## src/rtl/cnn_layer_sched.sv

```systemverilog
// Layer-level sequencer for the CNN accelerator: walks NUM_LAYERS layers through
// conv (and optional pool) runs, each guarded by a shared watchdog.
module cnn_layer_sched #(
    parameter int          NUM_LAYERS = 3,
    parameter logic [7:0]  POOL_MASK  = 8'b0000_0101,
    parameter logic [15:0] TIMEOUT    = 16'd40000
) (
    input  logic       clk,
    input  logic       reset,
    input  logic       start,
    input  logic       abort,
    output logic       busy,
    output logic       done,
    output logic       error,
    output logic [7:0] layer,
    output logic       conv_rst,
    output logic       conv_en,
    input  logic       conv_finish,
    output logic       pool_rst,
    output logic       pool_en,
    input  logic       pool_finish
);

    // state    | meaning
    // IDLE     | waiting for start
    // CONV_RST | one-cycle reset pulse to conv controller
    // CONV_RUN | conv enabled, watchdog counting
    // POOL_RST | one-cycle reset pulse to pooling engine
    // POOL_RUN | pool enabled, watchdog counting
    // NEXT     | advance layer index or finish the pass
    // DONE     | one-cycle completion pulse
    // ERR      | watchdog expired, held until abort or reset
    localparam logic [2:0] IDLE     = 3'd0;
    localparam logic [2:0] CONV_RST = 3'd1;
    localparam logic [2:0] CONV_RUN = 3'd2;
    localparam logic [2:0] POOL_RST = 3'd3;
    localparam logic [2:0] POOL_RUN = 3'd4;
    localparam logic [2:0] NEXT     = 3'd5;
    localparam logic [2:0] DONE     = 3'd6;
    localparam logic [2:0] ERR      = 3'd7;

    logic [2:0]  state;
    logic [2:0]  state_nxt;
    logic [15:0] wdog;
    logic        wdog_tc;
    logic        last_layer;
    logic        pool_sel;

    assign wdog_tc    = (wdog == TIMEOUT - 16'd1);
    assign last_layer = (layer == 8'(NUM_LAYERS - 1));
    // Only the low eight layers can be flagged for pooling.
    assign pool_sel   = (layer < 8'd8) ? POOL_MASK[layer[2:0]] : 1'b0;

    always_comb begin
        state_nxt = state;
        case (state)
            IDLE:     if (start) state_nxt = CONV_RST;
            CONV_RST: state_nxt = CONV_RUN;
            CONV_RUN: begin
                if (conv_finish)  state_nxt = pool_sel ? POOL_RST : NEXT;
                else if (wdog_tc) state_nxt = ERR;
            end
            POOL_RST: state_nxt = POOL_RUN;
            POOL_RUN: begin
                if (pool_finish)  state_nxt = NEXT;
                else if (wdog_tc) state_nxt = ERR;
            end
            NEXT:     state_nxt = last_layer ? DONE : CONV_RST;
            DONE:     state_nxt = IDLE;
            ERR:      state_nxt = ERR;
            default:  state_nxt = IDLE;
        endcase
        if (abort) state_nxt = IDLE;
    end

    always_ff @(posedge clk or negedge reset) begin
        if (!reset) begin
            state <= IDLE;
            wdog  <= 16'd0;
            layer <= 8'd0;
        end else begin
            state <= state_nxt;

            if (abort || state == CONV_RST || state == POOL_RST)
                wdog <= 16'd0;
            else if (state == CONV_RUN || state == POOL_RUN)
                wdog <= wdog + 16'd1;

            if (abort || (state == IDLE && start))
                layer <= 8'd0;
            else if (state == NEXT && !last_layer)
                layer <= layer + 8'd1;
        end
    end

    // ERR is left only through abort or reset, so the sticky flag is the state itself.
    assign busy     = (state != IDLE) && (state != DONE) && (state != ERR);
    assign done     = (state == DONE);
    assign error    = (state == ERR);
    assign conv_rst = (state == CONV_RST);
    assign conv_en  = (state == CONV_RUN);
    assign pool_rst = (state == POOL_RST);
    assign pool_en  = (state == POOL_RUN);

endmodule

```

## config.mk

```make
export PLATFORM = ihp-sg13g2
export DESIGN_NAME = cnn_layer_sched
export DESIGN_NICKNAME = d
export VERILOG_FILES = /design/src/rtl/cnn_layer_sched.sv
export SDC_FILE = /design/constraint.sdc
export NUM_CORES = 1
export LEC_CHECK = 0
export BUFFER_PORTS_ARGS = -buffer_cell sg13g2_buf_4
export CAP_MARGIN = 15
export CORE_MARGIN = 17
export CORE_UTILIZATION = 30
export DETAILED_ROUTE_END_ITERATION = 16
export GPL_ROUTABILITY_DRIVEN = 0
export SLEW_MARGIN = 0
export SYNTH_ARGS = -nofsm -noshare
export SYNTH_HDL_FRONTEND = slang
export SYNTH_SLANG_ARGS = --single-unit
```

## constraint.sdc

```tcl
create_clock -name clk -period 1.49 [get_ports clk]
set_clock_uncertainty 0.1 [all_clocks]
set_input_delay 0.3725 -clock clk [delete_from_list [all_inputs] [get_ports clk]]
set_output_delay 0.3725 -clock clk [all_outputs]
set_load 0.01 [all_outputs]
```

==> results of run 1 <==
report_power, final:
group	switching (mW)	internal [mW]	total, mW
logic	0.0603	0.0420	0.102
clock network	0.147	0.126	0.274
registers	0.00995	0.987	0.997
worst reg2reg max path, stage by stage, from the launching register on:
cell,delay (ns)
dfrbpq_1,0.23
nand4_1,0.20
nor4_2,0.17
buf_1,0.16
nand4_1,0.15
xor2_1,0.12
nor2_1,0.08
registers in the layout, summed over array words and instances, names as in the netlist:
| name | count |
|---|---|
| state | 3 |
| wdog | 16 |
| layer | 8 |
path summary, 6_finish.rpt:
kind	slack [ns]	endpoint	cells after the start	start
worst max register to register	0.15	wdog[14]	6	wdog[0]
worst min register to register	0.24	wdog[15]	2	wdog[15]
max in group asynchronous	0.72	wdog[3]	2	reset
min in group asynchronous	0.28	layer[4]	1	reset
worst max-delay path	0.08	conv_en	4	state[2]
worst min-delay path	0.24	wdog[15]	2	wdog[15]
synthesized netlist by cell type:
cell,number
and3_1,3
a221oi_1,3
nand3b_1,1
buf_1,8
nor2_1,33
nand2b_1,4
xnor2_1,8
nor2b_1,2
xor2_1,15
nand2_1,13
and4_1,1
inv_1,4
dfrbpq_1,27
nand3_1,8
or4_1,1
a21oi_1,8
or3_1,1
and2_1,3
nand4_1,9
nor4_2,1
a21o_1,2
nor4_1,3
nor3_1,5
o21ai_1,2
cells in the final DEF (no fill, tap or decap), drive strengths merged:
master	n
nor3	5
dfrbpq	27
a21oi	8
nor4	4
and2	3
nand2	13
nor2b	2
a221oi	3
buf	40
nand2b	4
and4	1
xnor2	8
or4	1
and3	3
nand3	8
inv	5
nand4	9
a21o	2
xor2	15
nand3b	1
o21ai	2
nor2	33
or3	1
cells by family (layout without fill, tap and decap cells):
group	after synthesis	after routing	synth area share
AO/OA/AOI/OAI	15	15	0.0597
XOR/XNOR	23	23	0.125
buffers and inverters	12	45	0.0299
flip-flops	27	27	0.495
AND/OR/NAND/NOR	88	88	0.291
layout make-up:
class	instances	area, um^2	area share
Clock buffer	5	72.6	0.0234
Timing Repair Buffer	35	399	0.128
Inverter	4	21.8	0.00701
Multi-Input combinational cell	126	1280	0.413
Sequential cell	27	1320	0.426
Clock inverter	1	5.44	0.00175
metrics by stage:
stage | worst slack (ns) | cell area [um^2] | hold WS (ns) | TNS (ns) | power, mW
final | 0.0805 | 3110 | 0.236 | 0 | 1.37
after global routing | -0.00271 | 3110 | 0.268 | -0.00271 | 1.43
after CTS | 0.0518 | 3100 | 0.237 | 0 | 1.39
after detailed placement | 0.153 | 3020 | 0.224 | 0 | 1.11
after global placement | 0.184 | 3020 | 0.220 | 0 | 1.11
after floorplan | 0.204 | 2670 | 0.208 | 0 | 1.06
repair_timing:
item	CTS	global route
setup buffers	0	0
hold buffers	0	0
endpoints found under the setup margin	1	2
resized for setup	1	2
pin swaps	0	0
per-layer routing:
layer   global-route usage  wire length [um]
Metal4                   0                26
Metal2               0.111              2540
Metal5                   0                 0
Metal3              0.0550              1760
==> results.md, run 1 <==
Outcome:
- The flow ran to the end, and the final reports show no timing, DRC or antenna violations.

Synthesis:
- In this run the cell area of the synthesized design comes to approximately 0.0027 mm^2.
- The flip-flop and latch count after synthesis is 27.
- The total nets after synthesis is around 170.
- The share of the synthesized area in the top cell type is 0.495.
- The count of unique library cells instantiated by Yosys is 24.
- By area the synthesized netlist is led by dfrbpq_1 (49%), nor2_1 (9.0%), xor2_1 (8.1%), xnor2_1 (4.3%), nand4_1 (3.7%).
- The sequential element share of the synthesized area is 0.495.
- The cell accounting for the most synthesized area is dfrbpq_1.
- For this run, the number of Yosys warnings is 1.
- Each instance of the synthesized netlist takes up on average around 16 um^2.
- The number of instances in the synthesized netlist is around 170.

Setup path:
- STA puts the critical path data required time at 1.02 ns.
- The endpoint class of the critical path is an output pin.
- For this design, the slowest cell found on the critical path is dfrbpq_1.
- The worst setup path is of the reg2out kind.
- STA classifies the critical path startpoint as a flip-flop.
- The signal on the critical path passes through buf_1, nand2b_2, nor2_1, buf_4.
- The critical path contains buffers and inverters numbering 2 combined.
- The maximum fanout encountered on the critical timing path is 6.
- For this run, the slowest stage of the critical path takes about 0.23 ns.
- The family of cells with the greatest summed delay on the critical path is buffers and inverters.
- The worst path arrival time is 0.94 ns.

Route:
- The wire length per cell is 21.9 um.
- The total via count after detailed routing is around 1.2k.
- The pre-antenna-repair detailed-routing pass consisted of 4 iterations.
- The per-cell via count in the routed design is 5.91.
- The DRC violation total after the first TritonRoute iteration is between 100 and 150.
- The number of routed nets with antenna violations is 0.
- The routed design has roughly 4.3 mm of wire.
- The remaining routing DRC violations is 0.

Finish:
- The number of antenna repair diodes is 0.
- The proportion of layout cells with a drive suffix above 1 is 0.146.
- The total of fill cells in the finished design is approximately 550.
- From synthesis to final layout, the design area changed by 16.2%.
- Once layout is complete, the utilization of the core stands at 0.364.
- The final layout contains roughly 210 nets.
- Once layout is complete, the cells apart from fillers number slightly below 200.

STA:
- For the pin with the worst max-slew slack, the measured transition is 0.236 ns.
- The number of hold violations in the final report is 0.
- Derived from the worst setup path, the maximum achievable clock frequency is about 0.7 GHz.
- The worst max-slew margin expressed relative to the limit is 0.906.
- The worst path needs ~1.4 ns of the cycle, external delays included.
- The number of max-fanout violations in the final report came to 0.
- The portion of the clock cycle consumed by the worst path in the final layout is 0.946.
- The final count of pins violating max slew is 0.
- Setup violations remaining at the end of the flow were counted as 0.

Clock tree:
- The TritonCTS clock tree is done.
- The clock slew seen by the registers of the worst setup and hold paths is around 0.050 ns.
- Counting the buffers created by CTS gives 5.
- The maximum level of the CTS H-tree is 2.
- Clock tree synthesis selected as its root buffer the cell buf_4.
- For the worst-skew pair, the clock arrives at the later sink with an insertion delay of 0.20 ns.
- The total number of clock tree sinks is 27.
- The maximum buffer depth of the clock tree is 2.

GRT:
- The number of global-route vias before repair is between 1k and 1.5k.
- For this run, the total global-route usage over all layers was measured as 0.0398.
- The total overflow reported by the global router is 0.
- The initial antenna violation count came to 0.
- Entering global routing, the biggest net connects 9 pins.
- The global-route wire length before repair is around 7.3 mm.

Die:
- The die is around 130 um wide.
- Pin placement for this block handled 21 I/O pins.
- The number of well-tap cells placed is 0.
- In this run the vertical extent of the chip is about 130 um.
- The die covers 0.0165 mm^2.
- The initial cell density of the core is 0.313.
- The site row count is 24.
- In this run the standard cell core region covers 0.00853 mm^2.

Power:
- Summed over all cells, the static leakage comes to between 300 and 400 nW.
- The total power density per cell area is ~440 mW/mm^2.
- The peak supply drop is around 1800 uV.

Placed design:
- In this run the tool buffered the top-level ports with 20 buffer cells.
- The half-perimeter wire length after detailed placement is 3.40 mm.
- Including well taps, the total number of placed cells is 192.

Run:
- Max-cap violations in this run came to 0.

Hold path:
- The path class of the tightest hold or removal check is reg2reg.
(Power assumes the default switching activity.)
==> inputs of run 2 (changes only) <==
- CELL_PAD_IN_SITES_DETAIL_PLACEMENT: unset -> 1
- CELL_PAD_IN_SITES_GLOBAL_PLACEMENT: unset -> 2
- PLACE_DENSITY_LB_ADDON: unset -> 0.1
==> run 2 against run 1 <==
Compared with the run above:
- via count grew 3.2%
- register-to-register slack gained 0.02 ns
- combinational power increased by 4%
- sequential power about the same
- routed wire length up 17%
- maximum frequency is 3.2% higher
- non-clock buffer count shrank 2
- largest cell class unchanged
- final cell count is 1.0% lower
- largest power group unchanged
- first-iteration DRC count shrank 38%
==> results.md, run 2 (synthesis gave the netlist of run 1 again) <==
Die:
- The initial cell density of the core is 0.313 (unchanged).
- The boundary pin count was 21 (unchanged).
- The site row count is 24 (unchanged).
- The die extent in y was 128 um (unchanged).
- The number of well-tap cells placed is 0 (unchanged).
- The area of the die is 0.0165 mm^2 (unchanged).
- The horizontal die dimension is 128 um (unchanged).
- The total core area is 0.00853 mm^2 (unchanged).

Setup path:
- The buffering stage count on the worst path with inverters included came to 2 (unchanged).
- The critical-path cell with the highest stage delay is dfrbpq_2 (was dfrbpq_1).
- The depth of the worst register-to-register path came to 6 (unchanged).
- The maximum fanout encountered on the critical timing path is 8 (was 6).
- The required time at the endpoint of the critical path is 1.02 ns (about the same).
- Sequence of cells on the critical path: buf_2, nand2b_2, nor2_2, buf_4 (was buf_1, nand2b_2, nor2_1, buf_4).
- The longest individual stage delay on the worst path is 0.23 ns (about the same).
- The endpoint class of the critical path is an output pin (unchanged).
- The kind of start point of the critical path was a flip-flop (unchanged).
- The number of stages on the worst setup path is 4 (unchanged).
- The kind of critical path is reg2out (unchanged).
- The family of cells with the greatest summed delay on the critical path is buffers and inverters (unchanged).
- The worst path arrival time was 0.89 ns (was 0.94 ns).

Route:
- The count of TritonRoute iterations in the first routing pass came to 4 (unchanged).
- The DRC violation total after the first TritonRoute iteration came to 65 (was 105).
- The total wirelength of the detailed-routed design is 5.08 mm (was 4.34 mm).
- The number of routed nets with antenna violations is 0 (unchanged).
- The remaining routing DRC violations is 0 (unchanged).
- The wire length per cell is 25.9 um (was 21.9 um).
- The routed wire length on Metal4 was 28 um (was 26 um).
- The per-cell via count in the routed design is 6.17 (was 5.91).
- The wire length on Metal2 is 2.80 mm (was 2.54 mm).
- The routed wire length on Metal3 is 2.26 mm (was 1.76 mm).
- The total via count after detailed routing was 1209 (was 1171).

Hold path:
- The worst hold path depth came to 2 (unchanged).
- The class of the worst hold path is reg2reg (unchanged).

Finish:
- The area added between synthesis and finish is 16.4% (was 16.2%).
- The number of flip-flops under the largest register name is 16 (unchanged).
- The count of placed standard cells in the final layout, fillers left out is 196 (was 198).
- The proportion of layout cells with a drive suffix above 1 is 0.189 (was 0.146).
- The number of nets in the final layout is 203 (was 205).
- The top register by number of flip-flops is wdog (unchanged).
- The cell area after layout was 0.00311 mm^2 (about the same).
- The share of the core filled with cells in the final layout is 0.365 (was 0.364).
- The number of antenna repair diodes was 0 (unchanged).
- The commonest non-fill, non-tap cell in the layout is nor2_1 (unchanged).
- Commonest cells after routing, fill and taps aside: nor2_1 (32), buf_4 (25), dfrbpq_1 (24), xor2_1 (15), nand2_1 (13) (was nor2_1 (33), dfrbpq_1 (26), buf_4 (25), xor2_1 (15), buf_1 (15)).
- Registers with the most flip-flops: wdog x16, layer x8, state x3 (unchanged).

Power:
- The total design power was 1.38 mW (was 1.37 mW).
- The static power due to leakage is 337 nW (was 352 nW).
- The total power density per cell area is 443 mW/mm^2 (was 442 mW/mm^2).
- The peak supply drop was 3070 uV (was 1820 uV).

Clock tree:
- The buffer type at the clock tree root is buf_4 (unchanged).
- The TritonCTS clock tree is done (unchanged).
- The total of hold buffers inserted after clock tree synthesis is 0 (unchanged).
- The clock insertion delay at the later pin of the skew report is 0.19 ns (was 0.20 ns).
- The maximum buffer depth of the clock tree is 2 (unchanged).
- The number of buffers created by CTS is 5 (unchanged).
- The maximum level of the CTS H-tree was 2 (unchanged).
- The total number of clock tree sinks was 27 (unchanged).
- The clock slew seen by the registers of the worst setup and hold paths came to 0.05 ns (about the same).

STA:
- The post-layout minimum cycle time is 1.37 ns (was 1.41 ns).
- The portion of the clock cycle consumed by the worst path in the final layout is 0.916 (was 0.946).
- The worst max-slew margin expressed relative to the limit was 0.892 (was 0.906).
- The count of endpoints failing setup in the final report is 0 (unchanged).
- The maximum clock rate is 0.733 GHz (was 0.709 GHz).
- The number of hold violations in the final report was 0 (unchanged).
- Setup repair after global routing left no endpoint under its margin.
- The final count of pins violating max slew is 0 (unchanged).
- The number of max-fanout violations in the final report is 0 (unchanged).
- The final setup TNS is 0 ns (unchanged).
- The slew at the pin with the worst max-slew slack is 0.271 ns (was 0.236 ns).

Outcome:
- Result of the run: complete, no violations (unchanged).

GRT:
- The global-route wire length before repair is 8.63 mm (was 7.32 mm).
- The largest net degree at the start of global routing is 9 (unchanged).
- The number of global-route vias before repair is 1356 (was 1215).
- The initial antenna violation count came to 0 (unchanged).
- The total global routing track utilization came to 0.0471 (was 0.0398).
- The total overflow reported by the global router is 0 (unchanged).

Placed design:
- The cell count after placement is 189 (was 192).
- The cell area reported after detailed placement is 0.00300 mm^2 (was 0.00302 mm^2).
- The half-perimeter wire length after detailed placement is 3.97 mm (was 3.40 mm).
- The number of input and output port buffers inserted is 20 (unchanged).

Run:
- The count of maximum capacitance violations was 0 (unchanged).
==> run 2: cell type report <==
class                           count  area [um^2]
Fill cell                         597         5420
Sequential cell                    27         1330
Multi-Input combinational cell    126         1290
Timing Repair Buffer               33          394
Clock buffer                        5         72.6
Inverter                            4         21.8
Clock inverter                      1         5.44
==> run 2: power breakdown <==
part	switching, mW	internal (mW)	total, mW
sequential	0.00984	0.988	0.998
clock	0.150	0.126	0.276
combinational	0.0636	0.0426	0.106
total	0.223	1.16	1.38
==> run 2: path summary, 6_finish.rpt <==
check / start / end / slack [ns]
setup / recovery: state[2] / conv_en / 0.12
max in group asynchronous: reset / wdog[4] / 0.70
hold / removal: wdog[4] / wdog[4] / 0.23
hold reg to reg: wdog[4] / wdog[4] / 0.23
setup reg to reg: wdog[0] / wdog[9] / 0.17
min in group asynchronous: reset / layer[2] / 0.30
==> run 2: through the flow <==
step | hold slack, ns | setup slack [ns]
5_1_grt | 0.258 | 0.0246
6_report | 0.234 | 0.125
2_1_floorplan | 0.208 | 0.204
3_5_place_dp | 0.227 | 0.117
3_3_place_gp | 0.221 | 0.184
4_1_cts | 0.242 | 0.0241
==> run 2: what timing repair did <==
action                     CTS  global route
setup endpoints to repair    1             8
pin swaps                    0             1
gates resized for setup      4             6
setup buffers                0             1
==> run 2: worst register-to-register path: cells and delay by family, from the launching register on <==
kind	cells	stage delay [ns]
XOR/XNOR	1	0.13
buffers and inverters	1	0.16
flip-flops	1	0.24
AND/OR/NAND/NOR	4	0.58
==> run 2: metal layers <==
metal / track usage / part of all wire / up-vias
Metal5: 0 / 0 / -
Metal4: 0 / 0.0055 / 0
Metal3: 0.0751 / 0.44 / 8
Metal2: 0.118 / 0.55 / 554
Metal1: - / - / 647
==> inputs of run 3 (changes only) <==
- REMOVE_ABC_BUFFERS: unset -> 1
==> run 3 against run 2 <==
Compared with the run above:
- global-route usage is 0.31 points lower
- hold slack better by 0.0080 ns
- power is 0.28% higher
- die area stayed put
- clock power hardly changed
- count of clock-buffer cells in the layout stayed put
- cell area is 0.70% higher
- critical path depth is 1 higher
- routed wire length is 2.3% lower
==> results.md, run 3 (synthesis gave the netlist of run 1 again) <==
Setup path:
- The kind of critical path is reg2out (unchanged).
- The required time at the endpoint of the critical path came to 1.02 ns (about the same).
- The endpoint class of the critical path is an output pin (unchanged).
- The maximum fanout encountered on the critical timing path is 8 (unchanged).
- The kind of start point of the critical path is a flip-flop (unchanged).
- The worst path arrival time came to 0.91 ns (was 0.89 ns).

GRT:
- The fraction of Metal4 tracks used by global routing is 0 (unchanged).
- The initial antenna violation count is 0 (unchanged).
- The total global routing track utilization is 0.0440 (was 0.0471).
- The Metal3 capacity usage during global routing came to 0.0709 (was 0.0751).
- The total overflow reported by the global router is 0 (unchanged).
- The global-route wire length before repair was 8.01 mm (was 8.63 mm).
- The largest net degree at the start of global routing is 9 (unchanged).
- The layer with the highest usage after global routing is Metal2 (unchanged).
- The number of global-route vias before repair was 1282 (was 1356).
- The global routing Metal2 resource utilization was 0.110 (was 0.118).

Power:
- The peak supply drop came to 4720 uV (was 3070 uV).
- The switching power as a share of total power came to 0.162 (about the same).
- The total power density per cell area is 442 mW/mm^2 (was 443 mW/mm^2).
- The share of power burned in the clock network is 0.202 (was 0.200).
- The internal power was 1.16 mW (about the same).
- The sequential share of power is 0.720 (was 0.723).
- The net switching power is 0.224 mW (was 0.223 mW).
- The static power due to leakage is 330 nW (was 337 nW).
- The total design power was 1.38 mW (about the same).
- The logic gate share of total power is 0.078 (was 0.077).

STA:
- The maximum clock rate came to 0.725 GHz (was 0.733 GHz).
- The portion of the clock cycle consumed by the worst path in the final layout is 0.925 (was 0.916).
- The final count of pins violating max slew is 0 (unchanged).
- The worst max-slew margin expressed relative to the limit is 0.844 (was 0.892).
- The post-layout minimum cycle time was 1.38 ns (was 1.37 ns).
- The number of hold violations in the final report is 0 (unchanged).
- The number of max-fanout violations in the final report is 0 (unchanged).
- The slew at the pin with the worst max-slew slack is 0.391 ns (was 0.271 ns).
- The count of endpoints failing setup in the final report is 0 (unchanged).

Die:
- The horizontal die dimension is 128 um (unchanged).
- The area of the die came to 0.0165 mm^2 (unchanged).
- The die extent in y is 128 um (unchanged).
- The total core area came to 0.00853 mm^2 (unchanged).
- The site row count is 24 (unchanged).
- The number of well-tap cells placed came to 0 (unchanged).
- The initial cell density of the core came to 0.313 (unchanged).
- The boundary pin count is 21 (unchanged).

Outcome:
- Result of the run: complete, no violations (unchanged).

Route:
- The routed wire length on Metal4 is 0 um (was 28 um).
- The DRC violation total after the first TritonRoute iteration is 90 (was 65).
- The wire length on Metal2 was 2.75 mm (was 2.80 mm).
- The total via count after detailed routing is 1189 (was 1209).
- The wire length per cell came to 24.8 um (was 25.9 um).
- The number of routed nets with antenna violations is 0 (unchanged).
- The count of TritonRoute iterations in the first routing pass is 4 (unchanged).
- The routed wire length on Metal3 is 2.21 mm (was 2.26 mm).
- The total wirelength of the detailed-routed design is 4.97 mm (was 5.08 mm).
- The remaining routing DRC violations is 0 (unchanged).
- The per-cell via count in the routed design is 5.95 (was 6.17).

Finish:
- The number of flip-flops under the largest register name came to 16 (unchanged).
- The top register by number of flip-flops is wdog (unchanged).
- Registers with the most flip-flops: wdog x16, layer x8, state x3 (unchanged).
- The commonest non-fill, non-tap cell in the layout is nor2_1 (unchanged).
- The share of the core filled with cells in the final layout is 0.367 (was 0.365).
- The area added between synthesis and finish was 17.2% (was 16.4%).
- The proportion of layout cells with a drive suffix above 1 is 0.175 (was 0.189).
- Commonest cells after routing, fill and taps aside: nor2_1 (33), buf_4 (26), dfrbpq_1 (25), xor2_1 (15), nand2_1 (13) (was nor2_1 (32), buf_4 (25), dfrbpq_1 (24), xor2_1 (15), nand2_1 (13)).
- The number of nets in the final layout is 207 (was 203).
- The number of antenna repair diodes came to 0 (unchanged).

Clock tree:
- The maximum buffer depth of the clock tree is 2 (unchanged).
- The maximum level of the CTS H-tree came to 2 (unchanged).
- The clock insertion delay at the later pin of the skew report is 0.20 ns (was 0.19 ns).
- The number of buffers created by CTS is 5 (unchanged).
- The TritonCTS clock tree is done (unchanged).
- The total number of clock tree sinks is 27 (unchanged).
- The clock slew seen by the registers of the worst setup and hold paths was 0.05 ns (about the same).
- The total of hold buffers inserted after clock tree synthesis is 0 (unchanged).
- The buffer type at the clock tree root was buf_4 (unchanged).

Placed design:
- The number of input and output port buffers inserted is 20 (unchanged).
- The half-perimeter wire length after detailed placement is 3.93 mm (was 3.97 mm).

Hold path:
- The class of the worst hold path is reg2reg (unchanged).

Run:
- The count of maximum capacitance violations is 0 (unchanged).
==> run 3: cell count changes in the layout (fill, tap and decap cells not counted), sizes merged <==
cell | before | now
buf | 38 | 42
==> run 3: cell type report <==
class | instances | area [um^2]
clock buffer | 5 | 72.6
multi-input combinational | 126 | 1280
inverter | 4 | 21.8
sequential | 27 | 1330
fill | 619 | 5400
timing repair buffer | 37 | 430
clock inverter | 1 | 5.44
==> run 3: per-layer routing <==
| metal | up-vias | share of wire |
|---|---|---|
| Metal1 | 651 | - |
| Metal2 | 538 | 0.55 |
| Metal3 | 0 | 0.45 |
| Metal4 | 0 | 0 |
| Metal5 | - | 0 |
==> run 3: path summary, 6_finish.rpt <==
| kind | startpoint | endpoint | slack (ns) | depth (start not counted) |
|---|---|---|---|---|
| max | state[2] | pool_en | 0.11 | 5 |
| min in group asynchronous | reset | wdog[8] | 0.28 | 1 |
| max reg2reg | wdog[0] | wdog[7] | 0.12 | 8 |
| min | wdog[12] | wdog[12] | 0.24 | 2 |
| min reg2reg | wdog[12] | wdog[12] | 0.24 | 2 |
| max in group asynchronous | reset | wdog[2] | 0.71 | 2 |
==> run 3: through the flow <==
step                      instances  cell area (um^2)  TNS, ns  worst slack [ns]  hold slack [ns]
after global routing            200              3140  -0.0395           -0.0219            0.266
after global placement          192              3020        0             0.154            0.223
after floorplan                 157              2620        0             0.156            0.208
after detailed placement        192              3020        0             0.104            0.224
final                           200              3140        0             0.111            0.242
after CTS                       198              3100        0           0.00915            0.242
==> run 3: repair_timing <==
item	CTS	global route
pin swaps	0	1
resized for setup	1	6
setup buffers	0	2
setup endpoints to repair	1	10
==> run 3: critical path: stages (launching register included) <==
cell and delay (ns):
dfrbpq_1 0.20, buf_2 0.12, buf_2 0.14, nand2b_1 0.09
nor2_1 0.07, buf_4 0.10
==> run 3: power by group through the flow <==
stage,Sequential [mW],Clock (mW),Combinational (mW)
global placement,1.01,0,0.106
global route,0.996,0.307,0.122
detailed placement,1.01,0,0.107
CTS,0.994,0.292,0.108
floorplan,1.01,0,0.0437
finish,0.996,0.279,0.108
